<file path="src/rtl/prio_event_arbiter.sv">
// Sticky event arbiter: captures request pulses, grants one line at a time on a valid/ready port.
// Define PRIO_EVENT_ARBITER_RR_EN for round-robin search instead of fixed highest-index-wins.
module prio_event_arbiter #(
  parameter int WIDTH = 64,
  localparam int IDXW = (WIDTH > 1) ? $clog2(WIDTH) : 1
) (
  input  logic              clk,
  input  logic              rst,
  input  logic [WIDTH-1:0]  req,
  input  logic              flush,
  input  logic              out_ready,
  output logic              out_valid,
  output logic [IDXW-1:0]   out_index,
  output logic [WIDTH-1:0]  pending
);

  logic [WIDTH-1:0] r_pend;
  logic             r_valid;
  logic [IDXW-1:0]  r_index;

  logic [WIDTH-1:0] w_cand;
  logic [WIDTH-1:0] w_win_mask;
  logic [IDXW-1:0]  w_winner;
  logic             w_load;

  // Same-cycle bypass so a fresh request can be granted on the next edge.
  assign w_cand = r_pend | req;

`ifdef PRIO_EVENT_ARBITER_RR_EN
  logic [IDXW-1:0] r_rr_ptr;

  // Index reached d steps below ptr, wrapping modulo WIDTH.
  function automatic logic [IDXW-1:0] rr_idx(input logic [IDXW-1:0] ptr, input int d);
    int t;
    t = int'(ptr) + WIDTH - d;
    if (t >= WIDTH) t = t - WIDTH;
    return IDXW'(t);
  endfunction

  // Walk from lowest to highest priority so the last hit is the winner.
  always_comb begin
    w_winner = '0;
    for (int d = WIDTH; d >= 1; d--) begin
      if (w_cand[rr_idx(r_rr_ptr, d)]) w_winner = rr_idx(r_rr_ptr, d);
    end
  end
`else
  always_comb begin
    w_winner = '0;
    for (int i = 0; i < WIDTH; i++) begin
      if (w_cand[i]) w_winner = IDXW'(i);
    end
  end
`endif

  assign w_win_mask = WIDTH'(1) << w_winner;
  assign w_load     = (~r_valid | out_ready) & (|w_cand) & ~flush;

  always_ff @(posedge clk) begin
    if (rst) begin
      r_pend  <= '0;
      r_valid <= 1'b0;
      r_index <= '0;
    end else if (flush) begin
      r_pend  <= '0;
      r_valid <= 1'b0;
    end else if (w_load) begin
      r_pend  <= w_cand & ~w_win_mask;
      r_valid <= 1'b1;
      r_index <= w_winner;
    end else begin
      r_pend <= w_cand;
      if (r_valid && out_ready) r_valid <= 1'b0;
    end
  end

`ifdef PRIO_EVENT_ARBITER_RR_EN
  // Pointer survives flush; only a new grant moves it.
  always_ff @(posedge clk) begin
    if (rst) begin
      r_rr_ptr <= '0;
    end else if (w_load) begin
      r_rr_ptr <= w_winner;
    end
  end
`endif

  assign out_valid = r_valid;
  assign out_index = r_index;
  assign pending   = r_pend;

endmodule

</file>
<file path="config.mk">
export PLATFORM = ihp-sg13g2
export DESIGN_NAME = prio_event_arbiter
export DESIGN_NICKNAME = d
export VERILOG_FILES = /design/src/rtl/prio_event_arbiter.sv
export SDC_FILE = /design/constraint.sdc
export NUM_CORES = 1
export LEC_CHECK = 0
export BUFFER_PORTS_ARGS = -buffer_cell sg13g2_buf_2
export CAP_MARGIN = 20
export CORE_MARGIN = 20
export CORE_UTILIZATION = 42
export CTS_CLUSTER_SIZE = 5
export DETAILED_ROUTE_END_ITERATION = 8
export GPL_TIMING_DRIVEN = 0
export PLACE_DENSITY = 0.69
export SYNTH_ARGS = -nofsm -noshare
export SYNTH_HDL_FRONTEND = slang
export SYNTH_SLANG_ARGS = --single-unit
</file>
<file path="constraint.sdc">
create_clock -name clk -period 3.79 [get_ports clk]
set_input_delay 0.379 -clock clk [delete_from_list [all_inputs] [get_ports clk]]
set_output_delay 0.379 -clock clk [all_outputs]
set_load 0.1 [all_outputs]
</file>
==> metrics, run 1 <==
via count of the first global-routing pass 4,335; portion of the post-synthesis area used by sequential elements between 40% and 50%; CTS tree done; antenna cell count 0; Resize count post-CTS 0; initial core utilization between 40% and 50%; maximum fanout encountered on the critical timing path 8; register bit total from synthesis 71; Die Span X about 170 um; WL per Instance ~28 um; Final setup viols 0; clk sinks slightly above 70; worst hold path class primary input to register; area growth from synthesis to layout 31.02%; CTS Hold Bufs 0; final total negative setup slack 0 ps; hold_ws around 250 ps; critical path data arrival time between 2000 and 3000 ps; area of the die between 0.02 and 0.03 mm2; number of antenna violations at the first check in global routing 0; Required @ worst endpoint 3990 ps; core area ~0.017 mm2; dominant synthesized flop cell sg13g2_dfrbpq_1; power density cells 201.3 mW/mm2; root buffer cell sg13g2_buf_4; GRT overflow 0; last weighted congestion value of the routability-driven placer 0.5544; min setup slack post-route 1448 ps; type of origin of the critical path register; synthesized instance count 475; startpoint-to-endpoint class of the critical path register to register; cells along the critical path nor4_1 > a21oi_1 > o21ai_1 > a221oi_1 > o21ai_1 > a21oi_2 > nor3_2 > buf_8 > buf_1 > a21oi_1; layout cell share with drive strength beyond 1 25.10%; crit path capture type register; first-pass GRT wire length a little over 30,000 um; average cell area after synthesis 15.32 um2; period utilisation layout between 60% and 70%; clock slew seen by the registers of the worst setup and hold paths approximately 30 ps; most area-consuming cells after synthesis sg13g2_dfrbpq_1 (48%), sg13g2_a21oi_1 (8.0%), sg13g2_nor2_1 (5.7%), sg13g2_nor4_1 (4.8%), sg13g2_o21ai_1 (4.5%); Final Net Count slightly below 800; fraction of synthesized cell area taken by the top area cell type between 40 and 50%; leakage power total 0.5020 uW; number of failing hold endpoints at the final stage 0; worst-case setup slack after placement 1195 ps; Clock H-tree levels 4; mean number of vias per cell a little under 6; top cell type by total area after synthesis sg13g2_dfrbpq_1; Fmax achieved 427.0 MHz; Post-Route Skew approximately 11 ps; post-detailed-route count of antenna-violating nets 0; I/O Buffers approximately 140; final period demand of the worst path 2342 ps; number of iterations in the first detailed-routing pass 5; Rows 34; buffers inserted during post-CTS setup optimization 0; maximum root-to-sink buffer count 2; largest net degree at the start of global routing 17; pins over their fanout limit 1; Inserted Clock Buffers 17; Max Slew Vio Count 0; result of the run complete, but fails checks; global-route total usage across every layer a little under a tenth; worst stage delay on the critical path ~390 ps; # DRC 0; failing checks fanout limit; flop-to-flop setup slack 1450 ps; cell with the largest stage delay on the worst path sg13g2_nor4_1; final wirelength a little over 20,000 um; Placed Cells incl. Taps just under 700; synth unique cells 33; total standard cell area after synthesis between 0.007 and 0.008 mm2; Vias between 4,000 and 5,000; 1st-iter DRT viols around 260; final cell count without fillers ~720; insertion delay of the later-clocked pin in the worst-skew pair 340 ps; worst slew slack as a fraction of its limit between 80% and 90%; transition time at the pin with the least slew margin roughly 480 ps; sum of net half-perimeters after detailed placement roughly 17,000 um; Die Ht roughly 170 um; count of warnings emitted by yosys 1; number of max-cap violations 0; num ports 139; Tap Cells 0; maximum VDD drop roughly 0.0062 V; unrepaired setup endpoints after global routing false
[cell families (layout without fill, tap and decap cells)]
kind of cell,Yosys count,in the layout,share of synthesized area (%)
flops,71,71,47.81
other cells,1,71,0.09975
compound gates,110,110,14.36
buf+inv,25,197,2.893
simple gates,268,268,34.84
[sequential cells by signal, summed over array words and instances (netlist names)]
register and cells:
pending 64, out_index 6, out_valid 1
[cell type report]
class,instances,area (um2)
Fill cell,962,7308
Multi-Input combinational cell,378,3580
Timing Repair Buffer,146,1308
Tie cell,71,515.3
Sequential cell,71,3478
Inverter,4,21.77
Buffer,21,188.7
Clock buffer,17,391.9
Clock inverter,9,48.99
[cells in the mapped netlist (2+ instances only)]
library cell	instances
sg13g2_a21o_1	2
sg13g2_a21oi_1	64
sg13g2_a21oi_2	3
sg13g2_a221oi_1	4
sg13g2_and2_1	8
sg13g2_and4_1	2
sg13g2_buf_1	12
sg13g2_buf_2	7
sg13g2_dfrbpq_1	71
sg13g2_inv_1	4
sg13g2_nand2_1	34
sg13g2_nand2b_1	33
sg13g2_nand3_1	6
sg13g2_nand3b_1	2
sg13g2_nand4_1	12
sg13g2_nor2_1	57
sg13g2_nor2b_1	6
sg13g2_nor3_1	35
sg13g2_nor3_2	3
sg13g2_nor4_1	32
sg13g2_nor4_2	7
sg13g2_o21ai_1	36
sg13g2_or2_1	17
sg13g2_or2_2	2
sg13g2_or4_1	8
[worst max-delay path, delay by kind of cell, from the launching register on]
kind                   cells  cell delay (ps)
flip-flops                 1              200
AND/OR/NAND/NOR            2              700
AO/OA/AOI/OAI              6              940
buffers and inverters      2              370
[power by group]
part	internal, uW	switching, uW
registers	1050	18.9
logic	79.1	224
clock network	325	217
total	1460	461
[through the flow]
step | instance area [um2] | power, uW | utilization (%)
finish | 9533 | 1919 | 56.60
global route | 9533 | 1981 | 56.60
CTS | 9533 | 1930 | 56.60
detailed placement | 9092 | 1384 | 53.99
global placement | 9027 | 1378 | 53.60
floorplan | 7784 | 1288 | -
[layer usage]
layer,wire (um),track usage (%)
Metal2,10250,22.48
Metal3,9370,15.54
Metal4,740,0.2979
Metal5,0,0
[cell usage in the layout, fill, tap and decap left out, types with 2 or more instances in the layout]
| master | count |
|---|---|
| sg13g2_tiehi | 71 |
| sg13g2_nor2_1 | 57 |
| sg13g2_nor3_2 | 3 |
| sg13g2_a21oi_1 | 64 |
| sg13g2_or2_1 | 17 |
| sg13g2_or2_2 | 2 |
| sg13g2_o21ai_1 | 36 |
| sg13g2_buf_8 | 17 |
| sg13g2_nand3b_1 | 2 |
| sg13g2_and4_1 | 2 |
| sg13g2_nor2b_1 | 6 |
| sg13g2_a21oi_2 | 3 |
| sg13g2_buf_1 | 21 |
| sg13g2_nand2_1 | 34 |
| sg13g2_a221oi_1 | 4 |
| sg13g2_buf_2 | 144 |
| sg13g2_nor4_2 | 7 |
| sg13g2_buf_4 | 2 |
| sg13g2_or4_1 | 8 |
| sg13g2_nor4_1 | 32 |
| sg13g2_nand4_1 | 12 |
| sg13g2_dfrbpq_1 | 71 |
| sg13g2_nor3_1 | 35 |
| sg13g2_nand2b_1 | 33 |
| sg13g2_and2_1 | 8 |
| sg13g2_a21o_1 | 2 |
| sg13g2_inv_1 | 13 |
| sg13g2_nand3_1 | 6 |
[final timing paths]
path / cells after the start / to / from
worst max-delay path: 10 / pending[42] / pending[17]
worst min-delay path: 3 / pending[0] / req[0]
worst max register to register: 10 / pending[42] / pending[17]
worst min register to register: 2 / out_index[1] / out_index[1]
No activity file was read; power rests on OpenSTA's default activity.
==> inputs of run 2 (changes only) <==
==> constraint.sdc (replaced) <==
create_clock -name clk -period 2.3 [get_ports clk]
set_input_delay 0.23 -clock clk [delete_from_list [all_inputs] [get_ports clk]]
set_output_delay 0.23 -clock clk [all_outputs]
set_load 0.1 [all_outputs]
==> metrics, run 2 (same netlist as run 1, synthesis figures left out) <==
number of antenna violations at the first check in global routing 0 (unchanged); Tap Cells 0 (unchanged); Vias 4,222 (-0.45%); first element of the critical path pending[8]; maximum VDD drop 0.01011 V (+64%); unrepaired setup endpoints after global routing false; maximum root-to-sink buffer count 2 (unchanged); num ports 139 (unchanged); power density cells 330.5 mW/mm2 (+64%); result of the run complete, but fails checks; failing checks fanout limit; core area 0.01684 mm2 (unchanged); Final setup viols 0 (unchanged); final cell count without fillers 718 (+0.14%); DR WL Metal4 644 um (-13%); global routing usage on Metal3 15.62% (+0.084 points); Metal2 routing resource usage after global routing 22.48% (unchanged); first-pass GRT wire length 30,200 um (+0.17%); combinational cell fraction of total power 15.9% (about the same); leakage power total 0.4986 uW (-0.68%); maximum fanout encountered on the critical timing path 8 (unchanged); number of max-cap violations 0 (unchanged); critical path data arrival time 2370 ps (-180 ps); Final Net Count 779 (+0.13%); area growth from synthesis to layout 31.72%; layout cell share with drive strength beyond 1 25.63% (+0.52 points); Required @ worst endpoint 2500 ps (-1490 ps); Filler Cell Count 960 (-0.21%); Placed Cells incl. Taps 691 (unchanged); max FFs per register 64 (unchanged); flop-to-flop setup slack 130 ps (-1320 ps); clock power share 28.3% (about the same); area of the die 0.02945 mm2 (unchanged); worst slew slack as a fraction of its limit 82.05% (+1.1 points); Net Sw Frac 24.10% (+0.094 points); length of routed Metal3 wiring 9450 um (+0.85%); number of iterations in the first detailed-routing pass 4 (-1); cell count of the worst reg-to-reg path 11 (+1); hold_ws 103.9 ps (-150.4 ps); most used routing layer in global routing Metal2; largest net degree at the start of global routing 17 (unchanged); net switching power figure 763.4 uW (+66%); period utilisation layout 94.36% (+33 points); type of origin of the critical path register; CTS Hold Bufs 0 (unchanged); clock slew seen by the registers of the worst setup and hold paths 30 ps (about the same); last weighted congestion value of the routability-driven placer 0.5544 (unchanged); mean number of vias per cell 5.880 (-0.59%); worst hold path class primary input to register; global-route total usage across every layer 9.400% (+0.020 points); capture point of the worst path pending[44]; sum of net half-perimeters after detailed placement 16,790 um (unchanged); transition time at the pin with the least slew margin 450.0 ps (-28.07 ps); crit path capture type register; total routed wire length on the Metal2 layer 10,320 um (+0.68%); CTS tree done; reg2reg end pending[44]; antenna cell count 0 (unchanged); WL per Instance 28.44 um (+0.13%); GRT overflow 0 (unchanged); most common cell after layout, fill and taps aside sg13g2_buf_2; I/O Buffers 137 (unchanged); Die Span X 171.6 um (unchanged); Metal4 Use GR 0.2822% (-0.016 points); final wirelength 20,420 um (+0.27%); via count of the first global-routing pass 4,343 (+0.18%); Clock H-tree levels 4 (unchanged); insertion delay of the later-clocked pin in the worst-skew pair 340 ps (about the same); final period demand of the worst path 2170 ps (-171.3 ps); 1st-iter DRT viols 286 (+8.3%); initial core utilization 43.20% (unchanged); Fmax achieved 460.8 MHz (+7.9%); clk sinks 71 (unchanged); Die Ht 171.6 um (unchanged); Inserted Clock Buffers 17 (unchanged); post-detailed-route count of antenna-violating nets 0 (unchanged); Rows 34 (unchanged); # DRC 0 (unchanged); startpoint of the most critical register-to-register path pending[8]; Post-Route Skew 8.772 ps (-2.313 ps); commonest cells after routing, fill and taps aside sg13g2_buf_2 (144), sg13g2_dfrbpq_1 (71), sg13g2_tiehi (71), sg13g2_a21oi_1 (64), sg13g2_nor2_1 (57); pins over their fanout limit 1 (unchanged); part of the total power dissipated in sequential elements 55.8% (about the same); Max Slew Vio Count 0 (unchanged); startpoint-to-endpoint class of the critical path register to register; internal power summed over all cells 2404 uW (+65%); number of failing hold endpoints at the final stage 0 (unchanged); root buffer cell sg13g2_buf_4
run 2: what timing repair did:
action / 4_1_cts / 5_1_grt
setup buffers: 1 / 0
endpoints found under the setup margin: 8 / 24
pin swaps: 1 / 0
endpoints found under the hold margin: 0 / 0
resized for setup: 1 / 3
run 2: area by class of cell:
class | instances | area (um2) | share of cell area (%)
Multi-Input combinational cell | 378 | 3623 | 37.81
Inverter | 4 | 21.77 | 0.2272
Tie cell | 71 | 515.3 | 5.377
Sequential cell | 71 | 3478 | 36.29
Clock inverter | 9 | 48.99 | 0.5112
Buffer | 21 | 188.7 | 1.969
Clock buffer | 17 | 391.9 | 4.089
Timing Repair Buffer | 147 | 1315 | 13.73
run 2: how the worst min path moves through the flow:
| stage | cells after the start | end | start | slack [ps] |
|---|---|---|---|---|
| after floorplan | 2 | pending[20] | req[20] | 360 |
| after CTS | 3 | pending[0] | req[0] | 90 |
| after global routing | 3 | pending[40] | req[40] | 80 |
| final | 3 | pending[0] | req[0] | 100 |
| after global placement | 2 | out_index[0] | out_index[0] | 300 |
| after detailed placement | 2 | out_index[1] | out_index[1] | 300 |
run 2: through the flow:
| stage | power (uW) | setup TNS, ps | util, % | setup slack [ps] | cell area, um2 |
|---|---|---|---|---|---|
| 2_1_floorplan | 2122 | 0 | - | 458.9 | 7784 |
| 3_3_place_gp | 2271 | 0 | 53.60 | 82.86 | 9027 |
| 3_5_place_dp | 2280 | -1301 | 53.99 | -146.0 | 9092 |
| 4_1_cts | 3181 | 0 | 56.71 | 28.20 | 9551 |
| 5_1_grt | 3268 | 0 | 56.91 | 22.22 | 9584 |
| 6_report | 3168 | 0 | 56.91 | 129.6 | 9584 |
run 2: routing by layer:
| layer | up-vias | share of wire, % |
|---|---|---|
| Metal3 | 113 | 46 |
| Metal1 | 2179 | - |
| Metal5 | - | 0 |
| Metal2 | 1930 | 51 |
| Metal4 | 0 | 3.2 |
run 2: power by group through the flow:
stage	Sequential, uW	Combinational (uW)	Clock [uW]
after floorplan	1980	143	0
after global placement	1780	490	0
after detailed placement	1780	497	0
after CTS	1770	501	913
after global routing	1770	536	960
final	1770	503	896
run 2: critical path, stage by stage (launching register included):
cell and delay, ps:
sg13g2_dfrbpq_1 190, sg13g2_nor4_1 400, sg13g2_nand2_1 120, sg13g2_o21ai_1 150, sg13g2_a221oi_1 150, sg13g2_o21ai_1 180
sg13g2_a21oi_2 190, sg13g2_nor2b_1 110, sg13g2_buf_2 140, sg13g2_buf_2 120, sg13g2_buf_1 170, sg13g2_a21oi_1 120
